<file path="src/rtl/fb_sched_pkg.sv">
// Shared types for the framebuffer port scheduler: FSM states and the
// read-return tag carried alongside each outstanding memory read.
package fb_sched_pkg;

    localparam int TAG_IDX_W = 16;

    typedef enum logic [1:0] {
        IDLE,
        FETCH,
        DRAIN
    } state_e;

    typedef struct packed {
        logic                 valid;
        logic                 bank;
        logic [TAG_IDX_W-1:0] idx;
    } rd_tag_t;

endpackage

</file>
<file path="src/rtl/read_tag_pipe.sv">
// Delays each read tag by the memory latency so the line-buffer write
// lines up with the returning data.
module read_tag_pipe
    import fb_sched_pkg::*;
#(
    parameter int DEPTH = 2,
    parameter int IDX_W = 8
) (
    input  logic             clk_pixel_in,
    input  logic             rst_in,
    input  rd_tag_t          tag_in,
    output logic             lb_we_out,
    output logic [IDX_W:0]   lb_addr_out
);

    rd_tag_t pipe_q [DEPTH];
    logic    unused_idx_hi;

    always_ff @(posedge clk_pixel_in or posedge rst_in) begin
        if (rst_in) begin
            for (int k = 0; k < DEPTH; k++) begin
                pipe_q[k] <= '0;
            end
        end else begin
            pipe_q[0] <= tag_in;
            for (int k = 1; k < DEPTH; k++) begin
                pipe_q[k] <= pipe_q[k-1];
            end
        end
    end

    assign lb_we_out     = pipe_q[DEPTH-1].valid;
    assign lb_addr_out   = {pipe_q[DEPTH-1].bank,
                            pipe_q[DEPTH-1].idx[IDX_W-1:0]};
    assign unused_idx_hi = |pipe_q[DEPTH-1].idx[TAG_IDX_W-1:IDX_W];

endmodule

</file>
<file path="src/rtl/framebuffer_port_sched.sv">
// Shares the single framebuffer port between hblank line prefetch and
// the pixel writer; prefetch bursts always win the port.
module framebuffer_port_sched
    import fb_sched_pkg::*;
#(
    parameter int ACTIVE_H_PIXELS = 1280,
    parameter int TOTAL_PIXELS    = 1650,
    parameter int ACTIVE_LINES    = 720,
    parameter int TOTAL_LINES     = 750,
    parameter int LINE_WORDS      = 160,
    parameter int DATA_WIDTH      = 64,
    parameter int ADDR_WIDTH      = 17,
    parameter int MEM_LATENCY     = 2
) (
    input  logic                             clk_pixel_in,
    input  logic                             rst_in,
    input  logic [$clog2(TOTAL_PIXELS)-1:0]  hcount_in,
    input  logic [$clog2(TOTAL_LINES)-1:0]   vcount_in,
    input  logic                             wr_valid_in,
    input  logic [ADDR_WIDTH-1:0]            wr_addr_in,
    input  logic [DATA_WIDTH-1:0]            wr_data_in,
    output logic                             wr_ready_out,
    output logic                             mem_en_out,
    output logic                             mem_we_out,
    output logic [ADDR_WIDTH-1:0]            mem_addr_out,
    output logic [DATA_WIDTH-1:0]            mem_wdata_out,
    input  logic [DATA_WIDTH-1:0]            mem_rdata_in,
    output logic                             lb_we_out,
    output logic [$clog2(LINE_WORDS):0]      lb_addr_out,
    output logic [DATA_WIDTH-1:0]            lb_data_out,
    output logic                             busy_out,
    output logic                             underrun_out
);

    localparam int HW = $clog2(TOTAL_PIXELS);
    localparam int VW = $clog2(TOTAL_LINES);
    localparam int IW = $clog2(LINE_WORDS);
    localparam int DW = $clog2(MEM_LATENCY + 1);
    localparam int AW = ADDR_WIDTH;

    state_e              state_q, state_d;
    logic [IW-1:0]       idx_q;
    logic [DW-1:0]       dcnt_q;
    logic [AW-1:0]       base_q, base_nx;
    logic                bank_q, bank_nx;
    logic                trig, trig_wrap, start;
    logic                last_word, fetch_more, wr_fire;
    logic                en_d, we_d;
    logic [AW-1:0]       addr_d;
    logic [DATA_WIDTH-1:0] wdata_d;
    rd_tag_t             tag_d, tag_q;

    assign trig_wrap  = vcount_in == VW'(TOTAL_LINES - 1);
    assign trig       = (hcount_in == HW'(ACTIVE_H_PIXELS))
                     && (trig_wrap || vcount_in < VW'(ACTIVE_LINES - 1));
    assign start      = trig && state_q == IDLE;
    assign last_word  = idx_q == IW'(LINE_WORDS - 1);
    assign fetch_more = state_q == FETCH && !last_word;

    assign wr_ready_out = !rst_in && !start && !fetch_more;
    assign wr_fire      = wr_valid_in && wr_ready_out;

    // Running base: a line later than the last fetched one, or frame top.
    assign base_nx  = trig_wrap ? '0 : base_q + AW'(LINE_WORDS);
    assign bank_nx  = !trig_wrap && !vcount_in[0];
    assign busy_out = state_q != IDLE;

    always_ff @(posedge clk_pixel_in or posedge rst_in) begin
        if (rst_in) begin
            state_q <= IDLE;
        end else begin
            state_q <= state_d;
        end
    end

    always_comb begin
        state_d = state_q;
        unique case (state_q)
            IDLE:    if (start) state_d = FETCH;
            FETCH:   if (last_word) state_d = DRAIN;
            DRAIN:   if (dcnt_q == DW'(MEM_LATENCY - 1)) state_d = IDLE;
            default: state_d = IDLE;
        endcase
    end

    // Next port operation; the three sources are mutually exclusive.
    always_comb begin
        en_d    = 1'b0;
        we_d    = 1'b0;
        addr_d  = mem_addr_out;
        wdata_d = mem_wdata_out;
        tag_d   = '0;
        unique case (1'b1)
            start: begin
                en_d       = 1'b1;
                addr_d     = base_nx;
                tag_d.valid = 1'b1;
                tag_d.bank = bank_nx;
            end
            fetch_more: begin
                en_d       = 1'b1;
                addr_d     = base_q + AW'(idx_q) + AW'(1);
                tag_d.valid = 1'b1;
                tag_d.bank = bank_q;
                tag_d.idx  = TAG_IDX_W'(idx_q + IW'(1));
            end
            wr_fire: begin
                en_d    = 1'b1;
                we_d    = 1'b1;
                addr_d  = wr_addr_in;
                wdata_d = wr_data_in;
            end
            default: ;
        endcase
    end

    always_ff @(posedge clk_pixel_in or posedge rst_in) begin
        if (rst_in) begin
            idx_q         <= '0;
            dcnt_q        <= '0;
            base_q        <= '0;
            bank_q        <= 1'b0;
            tag_q         <= '0;
            mem_en_out    <= 1'b0;
            mem_we_out    <= 1'b0;
            mem_addr_out  <= '0;
            mem_wdata_out <= '0;
            underrun_out  <= 1'b0;
        end else begin
            mem_en_out    <= en_d;
            mem_we_out    <= we_d;
            mem_addr_out  <= addr_d;
            mem_wdata_out <= wdata_d;
            tag_q         <= tag_d;
            if (start) begin
                base_q <= base_nx;
                bank_q <= bank_nx;
                idx_q  <= '0;
            end else if (fetch_more) begin
                idx_q <= idx_q + IW'(1);
            end
            if (state_q == FETCH) begin
                dcnt_q <= '0;
            end else if (state_q == DRAIN) begin
                dcnt_q <= dcnt_q + DW'(1);
            end
            if (busy_out && (trig || (hcount_in == '0
                    && vcount_in < VW'(ACTIVE_LINES)))) begin
                underrun_out <= 1'b1;
            end
        end
    end

    read_tag_pipe #(
        .DEPTH (MEM_LATENCY),
        .IDX_W (IW)
    ) u_tag_pipe (
        .clk_pixel_in (clk_pixel_in),
        .rst_in       (rst_in),
        .tag_in       (tag_q),
        .lb_we_out    (lb_we_out),
        .lb_addr_out  (lb_addr_out)
    );

    assign lb_data_out = lb_we_out ? mem_rdata_in : '0;

endmodule

</file>
<file path="config.mk">
export PLATFORM = ihp-sg13g2
export DESIGN_NAME = framebuffer_port_sched
export DESIGN_NICKNAME = d
export VERILOG_FILES = /design/src/rtl/fb_sched_pkg.sv /design/src/rtl/read_tag_pipe.sv /design/src/rtl/framebuffer_port_sched.sv
export SDC_FILE = /design/constraint.sdc
export NUM_CORES = 1
export LEC_CHECK = 0
export ABC_CLOCK_PERIOD_IN_PS = 4050
export BUFFER_PORTS_ARGS = -buffer_cell sg13g2_buf_2
export CAP_MARGIN = 20
export CORE_MARGIN = 17
export CORE_UTILIZATION = 45
export CTS_CLUSTER_DIAMETER = 150
export DETAILED_ROUTE_END_ITERATION = 8
export GPL_ROUTABILITY_DRIVEN = 0
export MAX_ROUTING_LAYER = Metal4
export PLACE_DENSITY = 0.84
export SYNTH_ARGS = -nofsm -noshare
export SYNTH_HDL_FRONTEND = slang
export SYNTH_SLANG_ARGS = --single-unit
</file>
<file path="constraint.sdc">
create_clock -name clk_pixel_in -period 4.05 [get_ports clk_pixel_in]
set_input_delay 0.81 -clock clk_pixel_in [delete_from_list [all_inputs] [get_ports clk_pixel_in]]
set_output_delay 0.81 -clock clk_pixel_in [all_outputs]
set_load 0.01 [all_outputs]
</file>
==> results.py, run 1 <==
metrics = {
    "cts": {
        "cts.clk_slew.worst_paths_ps": 20,
        "postCtsSetupRepairBufs": 0,
        "clockBufferDepth": 3,
        "clock_tree.root_cell": "buf_8",
        "htree_levels": 5,
        "cts_hold_buf": 0,
        "tritoncts": "done",
        "cts-buffers-inserted": 49,
        "ctsResizeCount": 0,
        "worstSkewPairLatency_ps": 380,
        "clkSinkCount": 144,
    },
    "synth": {
        "yosysSeqAreaShare_pct": 55.1,
        "post_synth_num_cell_types": 29,
        "syn_area_per_cell_sq_um": 18.3,
        "ys_dominant_reg_cell": "dfrbpq_1",
        "yosysTopAreaCellShare_pct": 55.1,
        "synth_top_area_cell": "dfrbpq_1",
        "syn-cell-area_sq_um": 12800,
        "synth_common_cells": "dfrbpq_1 (144), and2_1 (80), mux2_1 (66), nand2_1 (61), nor2_1 (45)",
        "top_count_cell_post_synth": "dfrbpq_1",
        "synthesis.instances": 700,
        "number_of_warning_messages_in_the_yosys_log": 1,
        "yosys_register_bits": 144,
        "synthesis.nets": 869,
        "cells_taking_the_most_area_after_synthesis": "dfrbpq_1 (55%), mux2_1 (9.4%), and2_1 (5.7%)",
    },
    "route": {
        "wl_metal4_mm": 1.40,
        "routedWlPerCell_um": 30.3,
        "post_drt_via_cell_ratio": 5.75,
        "drtAntennaViolNets": 0,
        "via_count": 6287,
        "metal3WireLength_mm": 15.1,
        "wl_metal2_mm": 16.7,
        "detail_route.drc_violations": 0,
        "routed_wire_length_mm": 33.2,
        "drt-initial-drc-count": 338,
        "dr.pass1.iters": 4,
    },
    "setup_path": {
        "worstReg2RegEnd": "mem_wdata_out[43]",
        "critPathBufInv": 2,
        "reg2reg_from": "idx_q[0]",
        "worstRegToRegCells": 10,
        "critical_path_depth": 9,
        "slowest_delay_ps": 240,
        "slowest_stage": "a21o_1",
        "critPathKind": "input pin to output pin",
        "worst_setup_path_endpoint": "wr_ready_out",
        "ff2ff_setup_slack_ps": 1810,
        "critical_path_required_ps": 3240,
        "path_delay_family": "simple AND/OR/NAND/NOR gates",
        "crit_path_start_kind": "input pin",
        "worstSetupStartpoint": "hcount_in[7]",
        "critPathArrivalTime_ps": 1990,
        "critical_path_end_type": "output pin",
        "timing.critical_path.cells": "buf_2 > nor4_1 > nand2_1 > nor4_1 > nand4_1 > a21o_1 > nand2_1 > nor2_1 > buf_2",
        "critical_path_peak_fanout": 7,
    },
    "timing": {
        "max_slew_headroom_at_the_worst_pin_pct": 84.0,
        "timing.final.crit_share_pct": 69.2,
        "final_critical_path_setup_slack_ps": 1250,
        "finalSetupTns_ps": 0,
        "final_hold_viol_count": 0,
        "finalSetupViolations": 0,
        "period_minus_slack_ps": 2800,
        "worstMarginPinSlew_ps": 400,
        "rsz0062_at_grt": "false",
        "fanout_violations": 1,
        "finalMaxSlewViolations": 0,
        "holdWs_ps": 186,
        "worst_clock_skew_ps": 16.0,
        "max_freq_mhz": 357,
    },
    "run": {
        "maxCapViolations": 0,
    },
    "grt": {
        "first_global_vias": 6344,
        "grt_pass1_wl_mm": 48.9,
        "grt_max_degree": 17,
        "antenna_found_initial": 0,
        "grt_use_total_pct": 14.7,
        "grt_remaining_overflow": 0,
    },
    "layout": {
        "drive_gt1_share_pct": 34.6,
        "layout.filler_cells": 1364,
        "footprint_of_the_multi_input_gates_sq_um": 5020,
        "register_area_sq_um": 7050,
        "layout_net_count": 1249,
        "number_of_inserted_diodes": 0,
        "syn2layout_area_growth_pct": 34.6,
    },
    "power_and_ir_drop": {
        "cellPowerDensity_nw_per_um2": 216,
        "vdd_ir_drop_max_uv": 2920,
        "total_leakage_power_uw": 0.813,
    },
    "die": {
        "die_area_sq_um": 41100,
        "pin_count": 329,
        "placeableCoreArea_sq_um": 27900,
        "tapcell.inserted": 0,
        "chipHeight_um": 203,
        "rows": 44,
        "die_w_um": 203,
        "start_util_pct": 45.8,
    },
    "worst_hold_path": {
        "hold_class": "flop to flop",
    },
    "place": {
        "place.port_buffers": 328,
        "place_hpwl_mm": 26.5,
        "dp_worst_setup_slack_ps": 1140,
    },
    "status": {
        "violations_in_the_final_reports": "fanout limit",
        "status": "complete, but fails checks",
    },
}
==> cell type report <==
| type | instances | area share, % |
|---|---|---|
| timing repair buffer | 396 | 20.1 |
| clock inverter | 16 | 0.505 |
| inverter | 19 | 0.600 |
| sequential | 144 | 40.9 |
| clock buffer | 49 | 8.73 |
| multi-input combinational | 470 | 29.1 |
==> power by group <==
part	switching [uW]	internal [uW]
combinational	65.9	75.1
sequential	0.106	1890
clock	511	1180
total	577	3150
==> per-layer routing <==
| layer | GRT usage (%) | part of all wire (%) | vias up |
|---|---|---|---|
| Metal3 | 16.7 | 45 | 210 |
| Metal4 | 0.422 | 4.2 | 0 |
| Metal1 | - | - | 3218 |
| Metal5 | - | 0 | - |
| Metal2 | 26.3 | 50 | 2859 |
==> layout by cell type, fill, tap and decap left out <==
cell type  synthesis  final
a22oi_1            6      6
nand3_1           18     18
nor4_1             6      6
xor2_1             9      9
mux2_1            66     66
inv_1             19     35
nand2b_1          13     13
or2_1              8      8
and4_1             2      2
buf_2             14    328
nand3b_1           1      1
nor2_2             1      1
nand4_1            6      6
nor4_2             1      1
buf_16             0     16
buf_8              4     33
a221oi_1           6      6
nand2_1           61     61
nor2b_1            3      3
buf_1             42     68
xnor2_1           31     31
nor2_1            45     45
and3_1             1      1
a21oi_1           34     34
nor3_1            23     23
dfrbpq_1         144    144
o21ai_1           40     40
a21o_1             9      9
and2_1            80     80
==> worst min-delay path by stage <==
stage | from | end | slack, ps | depth (start not counted)
floorplan | u_tag_pipe.pipe_q[18] | u_tag_pipe.lb_addr_out[0] | 180 | 0
CTS | tag_q[0] | u_tag_pipe.pipe_q[18] | 180 | 0
global route | tag_q[0] | u_tag_pipe.pipe_q[18] | 180 | 0
detailed placement | tag_q[0] | u_tag_pipe.pipe_q[18] | 180 | 0
global placement | u_tag_pipe.pipe_q[18] | u_tag_pipe.lb_addr_out[0] | 180 | 0
finish | tag_q[0] | u_tag_pipe.pipe_q[18] | 190 | 0
==> worst register-to-register path: stages, from the launching register on <==
cell	delay [ps]
dfrbpq_1	260
and2_1	170
nand3_1	160
or2_1	190
nor4_2	180
nand2b_1	150
nand3_1	190
buf_1	210
buf_1	210
buf_1	220
mux2_1	180
==> kinds of logic (layout without fill, tap and decap cells) <==
logic type                count (synthesis)  after routing  synth area share (%)
muxes                                    66             66                  9.35
DFF                                     144            144                  55.1
xor gates and xnor gates                 40             40                  4.53
buffers and inverters                    86            480                  5.71
AOI/OAI and AO/OA                        95             95                  7.32
and+or+nand+nor                         269            269                  18.0
==> flip-flops by register name (all words and copies together) (netlist names), 2 cells and up <==
register,cells
u_tag_pipe.pipe_q,10
dcnt_q,2
mem_addr_out,17
state_q,2
mem_wdata_out,64
tag_q,10
base_q,17
idx_q,8
u_tag_pipe.lb_addr_out,9
==> stage by stage <==
step / total power [uW] / utilization (%) / std cells / instance area (sq um)
4_1_cts: 3740 / 61.7 / 1094 / 17200
5_1_grt: 3810 / 61.7 / 1094 / 17200
3_5_place_dp: 2050 / 56.0 / 1029 / 15600
6_report: 3730 / 61.7 / 1094 / 17200
2_1_floorplan: 1960 / - / 700 / 12800
3_3_place_gp: 2040 / 56.0 / 1029 / 15600
Note: power is estimated with default switching activity, not from simulation.
==> run 2, diff against run 1 <==
--- a/config.mk
+++ b/config.mk
@@ -5,16 +5,17 @@
 export SDC_FILE = /design/constraint.sdc
 export NUM_CORES = 1
 export LEC_CHECK = 0
-export ABC_CLOCK_PERIOD_IN_PS = 4050
+export ABC_AREA = 1
+export ABC_CLOCK_PERIOD_IN_PS = 2600
 export BUFFER_PORTS_ARGS = -buffer_cell sg13g2_buf_2
 export CAP_MARGIN = 20
 export CORE_MARGIN = 17
-export CORE_UTILIZATION = 45
+export CORE_UTILIZATION = 49
 export CTS_CLUSTER_DIAMETER = 150
 export DETAILED_ROUTE_END_ITERATION = 8
 export GPL_ROUTABILITY_DRIVEN = 0
 export MAX_ROUTING_LAYER = Metal4
-export PLACE_DENSITY = 0.84
+export PLACE_DENSITY = 0.87
 export SYNTH_ARGS = -nofsm -noshare
 export SYNTH_HDL_FRONTEND = slang
 export SYNTH_SLANG_ARGS = --single-unit
==> constraint.sdc (replaced) <==
create_clock -name clk_pixel_in -period 2.6 [get_ports clk_pixel_in]
set_input_delay 0.52 -clock clk_pixel_in [delete_from_list [all_inputs] [get_ports clk_pixel_in]]
set_output_delay 0.52 -clock clk_pixel_in [all_outputs]
set_load 0.01 [all_outputs]
==> results.py, run 2 <==
metrics = {
    "route": {
        "metal3WireLength_mm": 14.7,
        "routedWlPerCell_um": 28.3,
        "drtAntennaViolNets": 0,
        "post_drt_via_cell_ratio": 5.39,
        "via_count": 6155,
        "dr.pass1.iters": 4,
        "wl_metal2_mm": 16.5,
        "wl_metal4_um": 989,
        "detail_route.drc_violations": 0,
        "drt-initial-drc-count": 324,
        "routed_wire_length_mm": 32.3,
    },
    "cts": {
        "tritoncts": "done",
        "worstSkewPairLatency_ps": 370,
        "ctsResizeCount": 0,
        "clkSinkCount": 144,
        "postCtsSetupRepairBufs": 0,
        "cts_hold_buf": 0,
        "cts.clk_slew.worst_paths_ps": 20,
        "cts-buffers-inserted": 49,
        "clock_tree.root_cell": "buf_8",
        "clockBufferDepth": 3,
        "htree_levels": 5,
    },
    "synth": {
        "yosysTopAreaCellShare_pct": 56.4,
        "synthesis.nets": 894,
        "cells_taking_the_most_area_after_synthesis": "dfrbpq_1 (56%), mux2_1 (9.4%), nand2_1 (7.3%)",
        "number_of_warning_messages_in_the_yosys_log": 1,
        "synth_common_cells": "dfrbpq_1 (144), nand2_1 (126), inv_1 (121), nor2_1 (68), mux2_1 (65)",
        "syn_area_per_cell_sq_um": 17.3,
        "post_synth_num_cell_types": 30,
        "ys_dominant_reg_cell": "dfrbpq_1",
        "yosysSeqAreaShare_pct": 56.4,
        "synthesis.instances": 725,
        "top_count_cell_post_synth": "dfrbpq_1",
        "syn-cell-area_sq_um": 12500,
        "synth_top_area_cell": "dfrbpq_1",
        "yosys_register_bits": 144,
    },
    "power_and_ir_drop": {
        "cellPowerDensity_nw_per_um2": 384,
        "p_switching_uw": 1180,
        "internal_power_uw": 5330,
        "total_leakage_power_uw": 0.628,
        "p_seq_share_pct": 50.2,
        "vdd_ir_drop_max_uv": 9460,
        "switching_share_of_power_pct": 18.2,
        "clockPowerShare_pct": 40.4,
        "comb_power_share_pct": 9.4,
    },
    "timing": {
        "timing.final.crit_share_pct": 86.6,
        "worstMarginPinSlew_ps": 291,
        "finalSetupViolations": 0,
        "finalMaxSlewViolations": 0,
        "final_critical_path_setup_slack_ps": 348,
        "max_slew_headroom_at_the_worst_pin_pct": 88.4,
        "finalSetupTns_ps": 0,
        "final_hold_viol_count": 0,
        "period_minus_slack_ps": 2250,
        "rsz0062_at_grt": "false",
        "fanout_violations": 1,
        "max_freq_mhz": 444,
        "worst_clock_skew_ps": 5.87,
    },
    "grt": {
        "grt_use_total_pct": 14.9,
        "first_global_vias": 6281,
        "grt_max_degree": 17,
        "antenna_found_initial": 0,
        "grt_pass1_wl_mm": 45.5,
        "grt_remaining_overflow": 0,
    },
    "die": {
        "chipHeight_um": 194,
        "tapcell.inserted": 0,
        "rows": 41,
        "pin_count": 329,
        "die_area_sq_um": 37600,
        "start_util_pct": 50.7,
        "die_w_um": 194,
        "placeableCoreArea_sq_um": 24700,
    },
    "place": {
        "place.port_buffers": 328,
        "place_hpwl_mm": 25.4,
        "dp_worst_setup_slack_ps": 124,
    },
    "layout": {
        "layout_net_count": 1296,
        "register_with_the_most_flip_flops": "mem_wdata_out",
        "mostFrequentLayoutCell": "buf_2",
        "drive_gt1_share_pct": 35.5,
        "highest_count_cells_in_the_layout_ignoring_fill_and_taps": "buf_2 (334), dfrbpq_1 (144), inv_1 (136)",
        "largest_registers": "mem_wdata_out (64), base_q (17), mem_addr_out (17)",
        "number_of_inserted_diodes": 0,
        "largest_register_ffs": 64,
        "syn2layout_area_growth_pct": 35.5,
    },
    "setup_path": {
        "critical_path_peak_fanout": 6,
        "crit_path_start_kind": "flop",
        "critPathKind": "flop to output pin",
        "critical_path_end_type": "output pin",
        "critical_path_required_ps": 2080,
        "critPathArrivalTime_ps": 1730,
    },
    "run": {
        "maxCapViolations": 0,
    },
    "worst_hold_path": {
        "hold_class": "flop to flop",
    },
    "status": {
        "violations_in_the_final_reports": "fanout limit",
        "status": "complete, but fails checks",
    },
}
-- run 2: cell count changes in the layout (fill, tap and decap cells not counted), sizes merged, moves of 7 or more --
cell / change
buf: -11
nor3: -8
and2: -78
xnor2: -29
nand2: +69
or2: -7
o21ai: -22
a21oi: +14
nor2: +33
inv: +108
-- run 2: cells by family (layout without fill, tap and decap cells) --
group	after synthesis	in the layout	synth area share [%]
simple gates	269	269	17.1
buf+inv	161	577	10.2
compound gates	81	81	6.25
flops	144	144	56.4
mux	65	65	9.43
xor+xnor	5	5	0.580
-- run 2: layer usage --
layer	GRT usage (%)	share of wire (%)
Metal2	26.7	51
Metal5	-	0
Metal4	0.439	3.1
Metal3	17.1	46
-- run 2: final cells by class --
type / instances / area [sq um]
Clock buffer: 49 / 1500
Clock inverter: 16 / 87.1
Fill cell: 1124 / 7750
Inverter: 127 / 726
Multi-Input combinational cell: 420 / 4180
Sequential cell: 144 / 7050
Timing Repair Buffer: 385 / 3400
-- run 2: final timing paths --
kind	from	endpoint	depth (start not counted)	slack [ps]
min in group asynchronous	rst_in	mem_addr_out[7]	3	630
worst min-delay path	u_tag_pipe.pipe_q[35]	u_tag_pipe.lb_we_out	0	190
worst max register to register	idx_q[0]	mem_wdata_out[5]	17	360
max in group asynchronous	rst_in	mem_wdata_out[60]	5	1440
worst max-delay path	idx_q[0]	wr_ready_out	13	350
worst min register to register	u_tag_pipe.pipe_q[35]	u_tag_pipe.lb_we_out	0	190
-- run 2: worst max-delay path, cell delays in order (launching register included) --
cell and delay (ps):
dfrbpq_1 250, nand2_2 90, nor2_2 70, inv_1 60, nor2_2 90, inv_2 40, nor2_2 90, nand4_1 160
nand2_1 160, inv_8 50, nor2_2 90, inv_4 40, nor2_2 70, buf_2 110
-- run 2: power by group through the flow --
stage / Combinational [uW] / Sequential (uW) / Clock (uW)
6_report: 613 / 3270 / 2630
5_1_grt: 663 / 3290 / 2770
3_5_place_dp: 605 / 3290 / 0
2_1_floorplan: 281 / 3310 / 0
3_3_place_gp: 588 / 3280 / 0
4_1_cts: 616 / 3270 / 2650
-- run 2: stage by stage --
stage | hold slack, ps | cell area [sq um] | power (uW) | util (%) | cells
detailed placement | 184 | 15400 | 3890 | 62.2 | 1076
floorplan | 184 | 12500 | 3590 | - | 725
finish | 191 | 16900 | 6520 | 68.6 | 1141
global placement | 184 | 15400 | 3870 | 62.2 | 1076
CTS | 183 | 16900 | 6540 | 68.6 | 1141
global route | 193 | 16900 | 6710 | 68.6 | 1141
==> run 3, diff against run 2 <==
--- a/config.mk
+++ b/config.mk
@@ -5,17 +5,16 @@
 export SDC_FILE = /design/constraint.sdc
 export NUM_CORES = 1
 export LEC_CHECK = 0
-export ABC_AREA = 1
 export ABC_CLOCK_PERIOD_IN_PS = 2600
 export BUFFER_PORTS_ARGS = -buffer_cell sg13g2_buf_2
 export CAP_MARGIN = 20
 export CORE_MARGIN = 17
-export CORE_UTILIZATION = 49
+export CORE_UTILIZATION = 50
 export CTS_CLUSTER_DIAMETER = 150
 export DETAILED_ROUTE_END_ITERATION = 8
 export GPL_ROUTABILITY_DRIVEN = 0
 export MAX_ROUTING_LAYER = Metal4
-export PLACE_DENSITY = 0.87
+export PLACE_DENSITY = 0.88
 export SYNTH_ARGS = -nofsm -noshare
 export SYNTH_HDL_FRONTEND = slang
 export SYNTH_SLANG_ARGS = --single-unit
==> results.py, run 3 (synthesized netlist as in run 1, its figures left out) <==
metrics = {
    "status": {
        "status": "complete, but fails checks",
        "violations_in_the_final_reports": "fanout limit",
    },
    "cts": {
        "cts_hold_buf": 0,
        "htree_levels": 5,
        "postCtsSetupRepairBufs": 0,
        "cts.clk_slew.worst_paths_ps": 20,
        "cts-buffers-inserted": 49,
        "clock_tree.root_cell": "buf_8",
        "clockBufferDepth": 3,
        "ctsResizeCount": 0,
        "clkSinkCount": 144,
        "tritoncts": "done",
        "worstSkewPairLatency_ps": 370,
    },
    "die": {
        "die_w_um": 194,
        "start_util_pct": 51.8,
        "die_area_sq_um": 37600,
        "chipHeight_um": 194,
        "pin_count": 329,
        "rows": 41,
        "tapcell.inserted": 0,
        "placeableCoreArea_sq_um": 24700,
    },
    "timing": {
        "worstMarginPinSlew_ps": 446,
        "rsz0062_at_grt": "false",
        "fanout_violations": 1,
        "period_minus_slack_ps": 2340,
        "finalMaxSlewViolations": 0,
        "timing.final.crit_share_pct": 90.0,
        "max_slew_headroom_at_the_worst_pin_pct": 82.2,
        "worst_clock_skew_ps": 12.0,
        "finalSetupTns_ps": 0,
        "max_freq_mhz": 427,
        "finalSetupViolations": 0,
        "final_hold_viol_count": 0,
        "final_critical_path_setup_slack_ps": 260,
    },
    "layout": {
        "footprint_of_the_multi_input_gates_sq_um": 5020,
        "largest_registers": "mem_wdata_out (64), base_q (17), mem_addr_out (17)",
        "layout.filler_cells": 1061,
        "mostFrequentLayoutCell": "buf_2",
        "syn2layout_area_growth_pct": 35.0,
        "register_area_sq_um": 7050,
        "largest_register_ffs": 64,
        "layout_net_count": 1250,
        "instances_no_fill": 1095,
        "register_with_the_most_flip_flops": "mem_wdata_out",
        "highest_count_cells_in_the_layout_ignoring_fill_and_taps": "buf_2 (332), dfrbpq_1 (144), and2_1 (80)",
        "drive_gt1_share_pct": 35.3,
        "number_of_inserted_diodes": 0,
    },
    "place": {
        "place_inst": 1030,
        "dp_worst_setup_slack_ps": 226,
        "place.port_buffers": 328,
        "place_hpwl_mm": 26.1,
    },
    "grt": {
        "grt_use_total_pct": 15.4,
        "grt_remaining_overflow": 0,
        "first_global_vias": 6355,
        "antenna_found_initial": 0,
        "grt_pass1_wl_mm": 47.4,
        "grt_max_degree": 17,
    },
    "run": {
        "maxCapViolations": 0,
    },
    "worst_hold_path": {
        "hold_class": "flop to flop",
        "worstHoldPathCells": 0,
    },
    "power_and_ir_drop": {
        "cellPowerDensity_nw_per_um2": 336,
        "total_leakage_power_uw": 0.620,
        "vdd_ir_drop_max_uv": 3980,
    },
    "route": {
        "dr.pass1.iters": 4,
        "routed_wire_length_mm": 33.5,
        "post_drt_via_cell_ratio": 5.81,
        "routedWlPerCell_um": 30.6,
        "drtAntennaViolNets": 0,
        "drt-initial-drc-count": 371,
        "detail_route.drc_violations": 0,
        "via_count": 6358,
    },
    "setup_path": {
        "ff2ff_setup_slack_ps": 500,
        "critical_path_peak_fanout": 7,
        "critical_path_required_ps": 2080,
        "critPathKind": "flop to output pin",
        "critPathArrivalTime_ps": 1820,
        "critical_path_end_type": "output pin",
        "worstRegToRegCells": 10,
        "crit_path_start_kind": "flop",
    },
}
==> run 3: cell count changes in the layout (fill, tap and decap cells not counted), moves of 8 or more <==
cell / delta
a21oi_1: -14
and2_1: +78
buf_1: +12
inv_1: -102
nand2_1: -65
nor2_1: -23
nor2_2: -10
nor3_1: +8
o21ai_1: +22
xnor2_1: +29
==> run 3: power by group <==
group / switching, uW / total, uW / internal, uW
logic: 103 / 220 / 117
clock network: 801 / 2640 / 1840
registers: 0.156 / 2950 / 2940
total: 903 / 5810 / 4900
==> run 3: cell type report <==
| type | instances | share of cell area (%) |
|---|---|---|
| flip-flops and latches | 144 | 40.8 |
| multi-input cells | 470 | 29.0 |
| repair buffers | 397 | 20.3 |
| clock buffers | 49 | 8.70 |
| inverters | 19 | 0.609 |
| clock inverters | 16 | 0.504 |
==> run 3: per-layer routing <==
metal | GRT usage, % | up-vias | wire length, um
Metal5 | - | - | 0
Metal4 | 0.177 | 0 | 1130
Metal3 | 16.5 | 154 | 14700
Metal2 | 29.1 | 2991 | 17700
Metal1 | - | 3213 | -
==> run 3: worst paths after layout <==
path,startpoint,endpoint
max,idx_q[0],wr_ready_out
min,u_tag_pipe.pipe_q[25],u_tag_pipe.lb_addr_out[7]
max reg2reg,idx_q[0],mem_wdata_out[37]
min reg2reg,u_tag_pipe.pipe_q[25],u_tag_pipe.lb_addr_out[7]
max in group asynchronous,rst_in,u_tag_pipe.lb_addr_out[3]
min in group asynchronous,rst_in,mem_wdata_out[18]
==> run 3: per-stage QoR <==
stage	cell area [sq um]	hold slack [ps]	utilization (%)	power, uW
6_report	17300	189	70.0	5810
5_1_grt	17300	192	70.0	5950
4_1_cts	17300	190	70.0	5820
3_5_place_dp	15700	184	63.5	3180
3_3_place_gp	15700	184	63.5	3180
2_1_floorplan	12800	184	-	3050
==> run 3: worst max-delay path, cell delays in order (launching register included) <==
cell and delay (ps):
dfrbpq_1 270, and2_1 180, nand3_1 180, or2_1 190
nor4_2 190, nand2b_1 160, nand2_1 110, nor2_1 70
buf_2 100
